===== src/rtl/fetch_pkg.sv =====
// Shared types and constants for the instruction fetch queue.
package fetch_pkg;

    // Fetch FSM: no request, request with data kept, request with data discarded.
    typedef enum logic [1:0] {
        IDLE  = 2'd0,
        REQ   = 2'd1,
        DRAIN = 2'd2
    } fetch_state_e;

    // Byte distance between consecutive sequential instructions.
    localparam logic [31:0] INST_STEP = 32'd4;

    // One queued instruction together with its byte address.
    typedef struct packed {
        logic [31:0] pc;
        logic [31:0] inst;
    } fetch_entry_t;

endpackage


===== src/rtl/fetch_fifo.sv =====
// Synchronous FIFO of fetch entries with flush, push, pop and occupancy count.
module fetch_fifo
    import fetch_pkg::*;
#(
    parameter  int unsigned DEPTH = 4,
    localparam int unsigned AW    = $clog2(DEPTH),
    localparam int unsigned CW    = AW + 1
) (
    input  logic          clk_i,
    input  logic          rst_ni,
    input  logic          flush_i,
    input  logic          push_i,
    input  fetch_entry_t  push_entry_i,
    input  logic          pop_i,
    output fetch_entry_t  head_o,
    output logic          valid_o,
    output logic [CW-1:0] count_o
);

    localparam logic [AW:0] PTR_ONE = {{AW{1'b0}}, 1'b1};

    fetch_entry_t mem_q [DEPTH];
    logic [AW:0]  wr_ptr_q, wr_ptr_d;
    logic [AW:0]  rd_ptr_q, rd_ptr_d;

    // Pointer update; flush wins over push and pop.
    always_comb begin
        wr_ptr_d = wr_ptr_q;
        rd_ptr_d = rd_ptr_q;
        if (flush_i) begin
            wr_ptr_d = '0;
            rd_ptr_d = '0;
        end else begin
            if (push_i) wr_ptr_d = wr_ptr_q + PTR_ONE;
            if (pop_i)  rd_ptr_d = rd_ptr_q + PTR_ONE;
        end
    end

    // Pointer registers.
    always_ff @(posedge clk_i or negedge rst_ni) begin
        if (!rst_ni) begin
            wr_ptr_q <= '0;
            rd_ptr_q <= '0;
        end else begin
            wr_ptr_q <= wr_ptr_d;
            rd_ptr_q <= rd_ptr_d;
        end
    end

    // Entry storage; cleared on reset so the head reads zero.
    always_ff @(posedge clk_i or negedge rst_ni) begin
        if (!rst_ni) begin
            for (int unsigned i = 0; i < DEPTH; i++) begin
                mem_q[i] <= '0;
            end
        end else if (push_i && !flush_i) begin
            mem_q[wr_ptr_q[AW-1:0]] <= push_entry_i;
        end
    end

    assign count_o = wr_ptr_q - rd_ptr_q;
    assign valid_o = (count_o != '0);
    assign head_o  = mem_q[rd_ptr_q[AW-1:0]];

endmodule


===== src/rtl/instruction_fetch_queue.sv =====
// Instruction fetch unit: issues sequential fetches and buffers the returned
// words in a small queue; branch redirects flush the queue and retarget fetch.
module instruction_fetch_queue
    import fetch_pkg::*;
#(
    parameter  int unsigned DEPTH    = 4,
    parameter  logic [31:0] RESET_PC = 32'h0000_0000,
    localparam int unsigned CW       = $clog2(DEPTH) + 1
) (
    input  logic          clk,
    input  logic          rst,
    output logic          imem_req,
    output logic [31:0]   imem_addr,
    input  logic          imem_ack,
    input  logic [31:0]   imem_rdata,
    input  logic          redirect_valid,
    input  logic [31:0]   redirect_pc,
    output logic          inst_valid,
    output logic [31:0]   inst_data,
    output logic [31:0]   inst_pc,
    input  logic          inst_ready,
    output logic [CW-1:0] occupancy
);

    localparam logic [CW-1:0] FULL_CNT = CW'(DEPTH);
    localparam logic [CW-1:0] LAST_CNT = CW'(DEPTH - 1);

    fetch_state_e state_q, state_d;
    logic [31:0]  fetch_pc_q, fetch_pc_d;
    logic [31:0]  drain_addr_q, drain_addr_d;

    logic         fifo_push;
    logic         fifo_pop;
    logic         fifo_flush;
    fetch_entry_t push_entry;
    fetch_entry_t head;

    assign fifo_flush = redirect_valid;
    assign fifo_pop   = inst_valid && inst_ready && !redirect_valid;
    assign push_entry = '{pc: fetch_pc_q, inst: imem_rdata};

    // Next-state logic; redirect takes priority over ack, push and pop.
    // In DRAIN, fetch_pc already holds the redirect target while the
    // abandoned address is presented from drain_addr until its ack.
    always_comb begin
        state_d      = state_q;
        fetch_pc_d   = fetch_pc_q;
        drain_addr_d = drain_addr_q;
        fifo_push    = 1'b0;
        case (state_q)
            IDLE: begin
                if (redirect_valid) begin
                    fetch_pc_d = redirect_pc;
                    state_d    = REQ;
                end else if (occupancy < FULL_CNT) begin
                    state_d = REQ;
                end
            end
            REQ: begin
                if (redirect_valid) begin
                    fetch_pc_d = redirect_pc;
                    if (imem_ack) begin
                        state_d = REQ;
                    end else begin
                        drain_addr_d = fetch_pc_q;
                        state_d      = DRAIN;
                    end
                end else if (imem_ack) begin
                    fifo_push  = 1'b1;
                    fetch_pc_d = fetch_pc_q + INST_STEP;
                    // Post-push occupancy is occupancy + 1 - pop.
                    state_d    = (fifo_pop || (occupancy < LAST_CNT)) ? REQ : IDLE;
                end
            end
            DRAIN: begin
                if (redirect_valid) begin
                    fetch_pc_d = redirect_pc;
                end
                if (imem_ack) begin
                    state_d = REQ;
                end
            end
            default: begin
                state_d = IDLE;
            end
        endcase
    end

    // FSM and address registers.
    always_ff @(posedge clk or negedge rst) begin
        if (!rst) begin
            state_q      <= IDLE;
            fetch_pc_q   <= RESET_PC;
            drain_addr_q <= RESET_PC;
        end else begin
            state_q      <= state_d;
            fetch_pc_q   <= fetch_pc_d;
            drain_addr_q <= drain_addr_d;
        end
    end

    assign imem_req  = (state_q != IDLE);
    assign imem_addr = (state_q == DRAIN) ? drain_addr_q : fetch_pc_q;

    fetch_fifo #(
        .DEPTH (DEPTH)
    ) u_fifo (
        .clk_i        (clk),
        .rst_ni       (rst),
        .flush_i      (fifo_flush),
        .push_i       (fifo_push),
        .push_entry_i (push_entry),
        .pop_i        (fifo_pop),
        .head_o       (head),
        .valid_o      (inst_valid),
        .count_o      (occupancy)
    );

    assign inst_pc   = head.pc;
    assign inst_data = head.inst;

endmodule


===== config.mk =====
export PLATFORM = asap7
export DESIGN_NAME = instruction_fetch_queue
export DESIGN_NICKNAME = d
export VERILOG_FILES = /design/src/rtl/fetch_pkg.sv /design/src/rtl/fetch_fifo.sv /design/src/rtl/instruction_fetch_queue.sv
export SDC_FILE = /design/constraint.sdc
export NUM_CORES = 1
export LEC_CHECK = 0
export BUFFER_PORTS_ARGS = -buffer_cell BUFx2_ASAP7_75t_R
export CORE_UTILIZATION = 38
export CORNER = TC
export CTS_CLUSTER_DIAMETER = 8
export DETAILED_ROUTE_END_ITERATION = 7
export PLACE_DENSITY_LB_ADDON = 0.15
export SETUP_SLACK_MARGIN = 20.0
export SYNTH_ARGS = -nofsm -noshare
export SYNTH_HDL_FRONTEND = slang
export SYNTH_HIERARCHICAL = 1
export SYNTH_MINIMUM_KEEP_SIZE = 0
export SYNTH_SLANG_ARGS = --single-unit

===== constraint.sdc =====
# times in ps, capacitances in fF
create_clock -name clk -period 500 [get_ports clk]
set_input_delay 100 -clock clk [delete_from_list [all_inputs] [get_ports clk]]
set_output_delay 100 -clock clk [all_outputs]
set_load 5 [all_outputs]

==> impl_results.md, run 1 <==
- Outcome: finished with violations
- Failing checks: negative setup slack
- Die Wd: 29.0 um
- Sw Share: 0.383
- Non-Filler Instances: 2662
- Synth area leaders: DFFASRHQNx1 45%, AO21x1 8.5%, AND5x1 8.1%
- Dpl hpwl: 4280 um
- M2 wire length: 2980 um
- Post-DRT Antenna Nets: 0
- Syn avg cell area: 0.136 um2
- Gr ovfl total: 0
- I/O Buffers: 169
- RSZ-0062 raised after global routing: yes
- Seq/Total Area, Yosys: 0.448
- Gate Count Post-Synth: 2043
- GP Congestion: 0.551
- Pre-CTS setup slack: 79.7 ps
- Fillers: 3783
- CTS buffer count: 34
- Slew Limit Fails: 0
- Power share of the clock group: 0.272
- Critical-path maximum fanout: 130
- CP required: 400 ps
- Storage element area: 124 um2
- Xor/xnor cell area share of the yosys netlist: 0.00347
- Core area: 720 um2
- Post-synthesis cell type count: 42
- Synthesis-to-finish area growth: 12.0%
- Clk sinks: 328
- Nets@finish: 2459
- Main combinational cell family by area after synthesis: compound AO/OA/AOI/OAI gates
- CTS tree: done
- Area leader, netlist: DFFASRHQNx1
- Final Hold Fails: 0
- Util after Layout: 0.432
- Leak pwr: 220 nW
- Initial DRC Count: 537
- Most frequent cells after synthesis: 328 x DFFASRHQNx1, 305 x INVx1, 270 x AO21x1
- Complex-gate fraction of the synthesized area: 0.226
- Clock root buffer: BUFx8
- Slew @ Worst Pin: 293 ps
- Final worst slack: -0.525 ps
- Share of layout cells above drive strength 1: 0.242
- Die Area: 842 um2
- Setup violators final: 2
- Detailed Route WL: 7580 um
- CTS Buffer Depth: 3
- Initial core utilization: 0.385
- Largest net degree at the start of global routing: 260
- Number of global-route vias before repair: 19100
- Average wire per standard cell: 2.85 um
- Diode count: 0
- Drt drc: 0
- Setup Skew: 9.31 ps
- Rows: 99
- Height of the chip: 29.0 um
- Hold Crit Class: in2async
- # IOs: 170
- Simple-gate share of the synthesized area: 0.199
- Combinational power share: 0.383
- Synth warn: 33
- Post-layout min period: 501 ps
- Max Freq: 2000 MHz
- Peak supply drop: 4720 uV
- Switching Power: 0.00125 W
- WP data arrival: 401 ps
- Worst setup SP type: flop
- Sequential share of power: 0.345
- Drt pass-1 iters: 4
- Adder-Cell Fraction of Synth Area: 0.000736
- Routed vias: 21600
- Via-to-Cell Ratio: 8.10
- Most common cell in the netlist: DFFASRHQNx1
- Total GRT Usage: 0.104
- First-pass GRT wire length: 11200 um
- Insertion delay of the later-clocked pin in the worst-skew pair: 92 ps
- Yosys top cell area share: 0.448
- Hold buffer count at cts: 0
- M3 wire len: 3670 um
- Max Cap Violations: 0
- Worst Path Class, Setup: reg2out
- Multi-input gate area: 120 um2
- Internal: 0.00201 W
- Slew Limit Headroom: 0.0832
- Flops & latches, synth: 328
- M4 Wirelength: 741 um
- Cells after DPL: 2599
- Dominant synthesized flop cell: DFFASRHQNx1
- Post-Syn Area: 277 um2
- Power Dens Cells: 10500 nW/um2
- Clock transition at path regs: 14 ps
- H-tree depth: 2
- FFs w/ async S/R, synth: 1.00
- CP endpoint kind: output port
- Final worst path period share: 1.00
cell type report:
class | count | share of cell area
Clock buffer | 44 | 0.0390
Clock inverter | 17 | 0.00610
Inverter | 309 | 0.0440
Multi-Input combinational cell | 1179 | 0.385
Sequential cell | 328 | 0.400
Tap cell | 248 | 0.0233
Tie cell | 328 | 0.0462
Timing Repair Buffer | 209 | 0.0565
kinds of logic (layout without fill, tap and decap cells):
| group | count (synthesis) | after routing |
|---|---|---|
| AOI/OAI and AO/OA | 625 | 625 |
| xor gates and xnor gates | 6 | 6 |
| adders and majority gates | 1 | 1 |
| buffers and inverters | 534 | 579 |
| DFF | 328 | 328 |
| other | 2 | 328 |
| and+or+nand+nor | 547 | 547 |
per-layer routing:
metal	GRT usage	vias up	part of all wire
M2	0.257	12400	0.39
M4	0.0257	160	0.098
M1	-	7553	-
M5	0.0181	0	0.024
M6	0	0	0
M7	0	-	0
M3	0.209	1409	0.48
worst max-delay path, stage by stage (launching register included):
cell and delay [ps]:
DFFASRHQNx1 59, BUFx6f 25, BUFx24 38, NAND2x1 42, OA211x2 35, AO21x1 18
BUFx2 28
timing repair:
| item | CTS | global route |
|---|---|---|
| setup endpoints to repair | 64 | 76 |
| resized for setup | 1 | 14 |
| pin swaps | 0 | 4 |
| setup buffers | 0 | 1 |
| cloned | 0 | 1 |
state kept, by name, summed over array words and instances, names as in the netlist:
name             cells
u_fifo/wr_ptr_q      3
u_fifo/mem_q       256
state_q              2
fetch_pc_q          32
drain_addr_q        32
u_fifo/rd_ptr_q      3
cells in the final DEF, fill, tap and decap left out, drive strengths merged, types with 11 or more instances in the layout:
cell         n
AND4        66
TIEHI      328
AND3        41
NOR2        70
OR4         25
AO21       420
NAND2      105
INV        325
OAI21       12
AND5       192
OA211       69
AOI21       40
OR3         27
AO22        11
DFFASRHQN  328
OA21        54
BUF        253
final timing paths:
kind                                     from                end  slack (ps)  depth (start not counted)
hold / removal                            rst   drain_addr_q[23]          13                          1
setup reg to reg           u_fifo/wr_ptr_q[1]  u_fifo/mem_q[116]          43                          5
setup / recovery           u_fifo/rd_ptr_q[1]         inst_pc[3]        -0.5                          6
min in group clk                     imem_ack         state_q[1]          27                          2
hold reg to reg               u_fifo/mem_q[6]    u_fifo/mem_q[6]          69                          2
max in group asynchronous                 rst  u_fifo/mem_q[150]         317                          2
power groups by stage:
stage	Combinational, W	Clock (W)	Sequential, W
2_1_floorplan	0.00103	0	0.00109
3_3_place_gp	0.00124	0	0.00113
3_5_place_dp	0.00124	0	0.00114
4_1_cts	0.00125	0.000894	0.00112
5_1_grt	0.00131	0.000921	0.00114
6_report	0.00125	0.000887	0.00113
through the flow:
stage	power, W	hold WS [ps]	instance area [um2]	setup TNS (ps)
floorplan	0.00212	63.9	292	0
global placement	0.00237	69.0	296	0
detailed placement	0.00238	69.2	296	0
CTS	0.00327	13.8	310	0
global route	0.00337	8.80	311	0
finish	0.00326	13.0	311	-0.747
(Power assumes the default switching activity.)
==> inputs of run 2 (changes only) <==
--- a/config.mk
+++ b/config.mk
@@ -12,6 +12,7 @@
 export DETAILED_ROUTE_END_ITERATION = 7
 export PLACE_DENSITY_LB_ADDON = 0.15
 export SETUP_SLACK_MARGIN = 20.0
+export SKIP_CTS_REPAIR_TIMING = 1
 export SYNTH_ARGS = -nofsm -noshare
 export SYNTH_HDL_FRONTEND = slang
 export SYNTH_HIERARCHICAL = 1
==> impl_results.md, run 2 (same netlist as run 1, synthesis figures left out) <==
- Peak supply drop: 4870 uV (+3.3%)
- Synthesis-to-finish area growth: 13.9%
- Share of layout cells above drive strength 1: 0.249 (+0.00757)
- CP required: 400 ps (about the same)
- Setup Skew: 8.48 ps (-0.833 ps)
- Post-DRT Antenna Nets: 0 (unchanged)
- Final worst path period share: 0.942 (-0.0586)
- Max FFs per register: 256 (unchanged)
- Die Area: 842 um2 (unchanged)
- Leak pwr: 236 nW (+7.2%)
- Nets@finish: 2478 (+0.77%)
- Height of the chip: 29.0 um (unchanged)
- Cell area after placement: 296 um2 (unchanged)
- Slew Limit Headroom: 0.193 (+0.110)
- RSZ-0062 raised after global routing: yes
- Drt pass-1 iters: 4 (unchanged)
- Max Freq: 2120 MHz (+6.2%)
- Gr ovfl total: 0 (unchanged)
- Max Cap Violations: 0 (unchanged)
- Worst Path Class, Setup: reg2out
- CTS tree: done
- Post-layout min period: 471 ps (-29.3 ps)
- # IOs: 170 (unchanged)
- Insertion delay of the later-clocked pin in the worst-skew pair: 91 ps (about the same)
- WP data arrival: 371 ps (-29 ps)
- Initial core utilization: 0.385 (unchanged)
- Clk sinks: 328 (unchanged)
- Core area: 720 um2 (unchanged)
- Average wire per standard cell: 2.92 um (+2.6%)
- GP Congestion: 0.551 (unchanged)
- Setup TNS: 0 ps (+0.747 ps)
- Clock root buffer: BUFx8
- Dpl hpwl: 4280 um (unchanged)
- Drt drc: 0 (unchanged)
- Critical-path maximum fanout: 35 (-73%)
- Slew @ Worst Pin: 258 ps (-35.0 ps)
- Commonest non-fill, non-tap cells in the layout: 328 x DFFASRHQNx1, 328 x TIEHIx1, 303 x INVx1
- I/O Buffers: 169 (unchanged)
- Worst setup SP type: flop
- Util after Layout: 0.439 (+0.00711)
- CTS buffer count: 34 (unchanged)
- Fin Hold WS: 12.2 ps (-0.845 ps)
- First-pass GRT wire length: 11200 um (about the same)
- Via-to-Cell Ratio: 8.14 (+0.48%)
- Largest regs: u_fifo/mem_q: 256 flops, drain_addr_q: 32 flops, fetch_pc_q: 32 flops
- Outcome: finished clean
- CP endpoint kind: output port
- Initial DRC Count: 508 (-5.4%)
- Most flops, register: u_fifo/mem_q
- Largest net degree at the start of global routing: 260 (unchanged)
- Setup violators final: 0 (-2)
- Clock transition at path regs: 13 ps (about the same)
- Power Dens Cells: 10400 nW/um2 (-1.2%)
- Detailed Route WL: 7830 um (+3.3%)
- Total GRT Usage: 0.104 (about the same)
- Routed vias: 21800 (+1.2%)
- Diode count: 0 (unchanged)
- Hold Crit Class: in2async
- Post-route cell area: 316 um2 (+1.6%)
- Final Hold Fails: 0 (unchanged)
- Slew Limit Fails: 0 (unchanged)
- Rows: 99 (unchanged)
- CTS Buffer Depth: 3 (unchanged)
- H-tree depth: 2 (unchanged)
- Number of global-route vias before repair: 19100 (-0.0052%)
- Die Wd: 29.0 um (unchanged)
## run 2: changes by cell type in the layout (fill, tap and decap cells not counted), sizes merged
cell | previous run | this run
BUF | 253 | 272
## run 2: through the flow
stage | power, W | instances | setup slack (ps)
detailed placement | 0.00238 | 2599 | 79.7
global placement | 0.00237 | 2599 | 84.7
finish | 0.00328 | 2681 | 28.8
global route | 0.00338 | 2681 | 17.2
CTS | 0.00327 | 2660 | 5.59
floorplan | 0.00212 | 2369 | 46.6
## run 2: worst paths after layout
check                                   start                end  slack, ps  cells past startpoint
min                                       rst   drain_addr_q[27]         12                      1
max                        u_fifo/rd_ptr_q[1]      inst_data[15]         29                      6
min reg2reg                   u_fifo/mem_q[6]    u_fifo/mem_q[6]         69                      2
min in group clk                     imem_ack         state_q[1]         27                      2
max in group asynchronous                 rst  u_fifo/mem_q[219]        310                      2
max reg2reg                u_fifo/wr_ptr_q[1]  u_fifo/mem_q[123]         43                      5
## run 2: final cells by class
type,count,area (um2)
fill,3772,404
sequential,328,124
multi-input combinational,1179,120
timing repair buffer,228,22.6
tie,328,14.3
inverter,309,13.7
clock buffer,44,12.1
tap,248,7.23
clock inverter,17,1.90
## run 2: power by group
group	switching, W	total [W]	internal (W)
clock network	0.000362	0.000888	0.000525
registers	0.000175	0.00113	0.000955
logic	0.000719	0.00126	0.000544
## run 2: routing by layer
metal | global-route usage | vias to the layer above | wire length, um
M4 | 0.0257 | 159 | 790
M5 | 0.0181 | 0 | 182
M1 | - | 7591 | -
M6 | 0 | 0 | 0
M7 | 0 | - | 0
M3 | 0.209 | 1550 | 3790
M2 | 0.257 | 12500 | 3060
## run 2: worst max-delay path, stage by stage (launching register included)
cell and delay, ps:
DFFASRHQNx1 74, BUFx24 39, BUFx3 24, BUFx8 40, OA211x2 38, AO21x1 28
BUFx2 31
==> inputs of run 3 (changes only) <==
--- a/config.mk
+++ b/config.mk
@@ -11,8 +11,9 @@
 export CTS_CLUSTER_DIAMETER = 8
 export DETAILED_ROUTE_END_ITERATION = 7
 export PLACE_DENSITY_LB_ADDON = 0.15
-export SETUP_SLACK_MARGIN = 20.0
+export SETUP_SLACK_MARGIN = 30.0
 export SKIP_CTS_REPAIR_TIMING = 1
+export SLEW_MARGIN = 30
 export SYNTH_ARGS = -nofsm -noshare
 export SYNTH_HDL_FRONTEND = slang
 export SYNTH_HIERARCHICAL = 1
==> impl_results.md, run 3 (same netlist as run 1, synthesis figures left out) <==
- RSZ-0062 raised after global routing: yes
- Number of global-route vias before repair: 19100 (unchanged)
- Post-layout min period: 469 ps (-2.59 ps)
- Clk sinks: 328 (unchanged)
- Worst setup SP type: flop
- Synthesis-to-finish area growth: 15.8%
- Total power: 0.00332 W (+1.1%)
- CTS buffer count: 34 (unchanged)
- Average wire per standard cell: 2.95 um (+1.1%)
- Cells after DPL: 2599 (unchanged)
- First-pass GRT wire length: 11200 um (unchanged)
- Largest net degree at the start of global routing: 260 (unchanged)
- Leak pwr: 249 nW (+5.5%)
- Rows: 99 (unchanged)
- Peak supply drop: 4770 uV (-2.2%)
- Fin Hold WS: 13.1 ps (+0.995 ps)
- R2R depth: 5 (unchanged)
- M4 usage: 0.0257 (unchanged)
- M2 wire length: 3140 um (+2.4%)
- Clock transition at path regs: 14 ps (about the same)
- Diode count: 0 (unchanged)
- Clock root buffer: BUFx8
- Dpl hpwl: 4280 um (unchanged)
- M2 GRT Util: 0.257 (unchanged)
- CTS tree: done
- CTS Buffer Depth: 3 (unchanged)
- Insertion delay of the later-clocked pin in the worst-skew pair: 91 ps (about the same)
- Nets@finish: 2491 (+0.52%)
- Initial core utilization: 0.385 (unchanged)
- M4 Wirelength: 779 um (-1.4%)
- Storage element area: 124 um2 (unchanged)
- Hold Crit Class: in2async
- Height of the chip: 29.0 um (unchanged)
- Final worst path period share: 0.937 (-0.00518)
- Setup TNS: 0 ps (unchanged)
- Reg2Reg Setup Slack: 65 ps (+21 ps)
- Outcome: finished clean
- CP required: 400 ps (about the same)
- Max Cap Violations: 0 (unchanged)
- GP Congestion: 0.551 (unchanged)
- Power Dens Cells: 10300 nW/um2 (-0.53%)
- I/O Buffers: 169 (unchanged)
- Via-to-Cell Ratio: 8.18 (+0.43%)
- Crit path to: inst_valid
- # IOs: 170 (unchanged)
- Setup violators final: 0 (unchanged)
- Max Freq: 2130 MHz (+0.55%)
- Total GRT Usage: 0.104 (unchanged)
- Fillers: 3769 (-0.080%)
- Commonest non-fill, non-tap cells in the layout: 328 x DFFASRHQNx1, 328 x TIEHIx1, 302 x INVx1
- Worst Path Class, Setup: reg2out
- Critical-path maximum fanout: 133 (+280%)
- Slew Limit Headroom: 0.337 (+0.145)
- Share of layout cells above drive strength 1: 0.257 (+0.00808)
- Drt drc: 0 (unchanged)
- Core area: 720 um2 (unchanged)
- Slew @ Worst Pin: 212 ps (-46.3 ps)
- GR Util M3: 0.209 (unchanged)
- Global routing's busiest layer: M2
- Detailed Route WL: 7960 um (+1.6%)
- M3 wire len: 3860 um (+1.8%)
- Worst setup startpoint: u_fifo/wr_ptr_q[1]
- Drt pass-1 iters: 4 (unchanged)
- Largest regs: u_fifo/mem_q: 256 flops, drain_addr_q: 32 flops, fetch_pc_q: 32 flops
- Final Hold Fails: 0 (unchanged)
- H-tree depth: 2 (unchanged)
- Die Wd: 29.0 um (unchanged)
- Reg2reg start: u_fifo/wr_ptr_q[0]
- CP endpoint kind: output port
- Initial DRC Count: 587 (+16%)
- Most flops, register: u_fifo/mem_q
- Routed vias: 22000 (+0.92%)
- Slew Limit Fails: 0 (unchanged)
- Die Area: 842 um2 (unchanged)
- Post-DRT Antenna Nets: 0 (unchanged)
- Multi-input gate area: 120 um2 (+0.44%)
- Gr ovfl total: 0 (unchanged)
- WP data arrival: 369 ps (-3 ps)
- Setup Skew: 8.66 ps (+0.177 ps)
- R2R Path End: u_fifo/mem_q[166]
- Max FFs per register: 256 (unchanged)
- Non-Filler Instances: 2694 (+0.48%)
run 3: cell count changes in the layout (fill, tap and decap cells not counted), sizes merged:
cell  change
BUF      +13
run 3: where the power goes:
part | switching [W] | internal, W | total, W | leakage [nW]
clock | 0.000364 | 0.000525 | 0.000889 | 20.9
combinational | 0.000723 | 0.000571 | 0.00129 | 176
sequential | 0.000179 | 0.000955 | 0.00113 | 51.9
total | 0.00126 | 0.00205 | 0.00332 | 249
run 3: final cells by class:
type                            instances  share of cell area
Sequential cell                       328               0.387
Multi-Input combinational cell       1179               0.375
Timing Repair Buffer                  241              0.0848
Tie cell                              328              0.0447
Inverter                              309              0.0426
Clock buffer                           44              0.0377
Tap cell                              248              0.0225
Clock inverter                         17             0.00590
run 3: per-stage QoR:
step            util  setup slack, ps  instance area [um2]
2_1_floorplan      -             46.6                  292
3_3_place_gp   0.411             84.7                  296
3_5_place_dp   0.411             79.7                  296
4_1_cts        0.430             5.59                  310
5_1_grt        0.446             17.6                  321
6_report       0.446             31.4                  321
run 3: how the worst min path moves through the flow:
stage,endpoint,slack [ps],cells after the start
finish,drain_addr_q[23],13,1
global route,drain_addr_q[23],9,1
CTS,u_fifo/mem_q[57],14,1
detailed placement,u_fifo/mem_q[3],69,2
global placement,u_fifo/mem_q[20],69,2
floorplan,fetch_pc_q[29],64,1
run 3: worst max-delay path: stages, from the launching register on:
cell	delay, ps
DFFASRHQNx1	70
BUFx8	61
XOR2x2	51
OR3x1	31
BUFx3	26
run 3: routing by layer:
metal,vias to the layer above,part of all wire
M7,-,0
M3,1542,0.48
M2,12700,0.39
M6,0,0
M5,0,0.023
M4,165,0.098
M1,7617,-
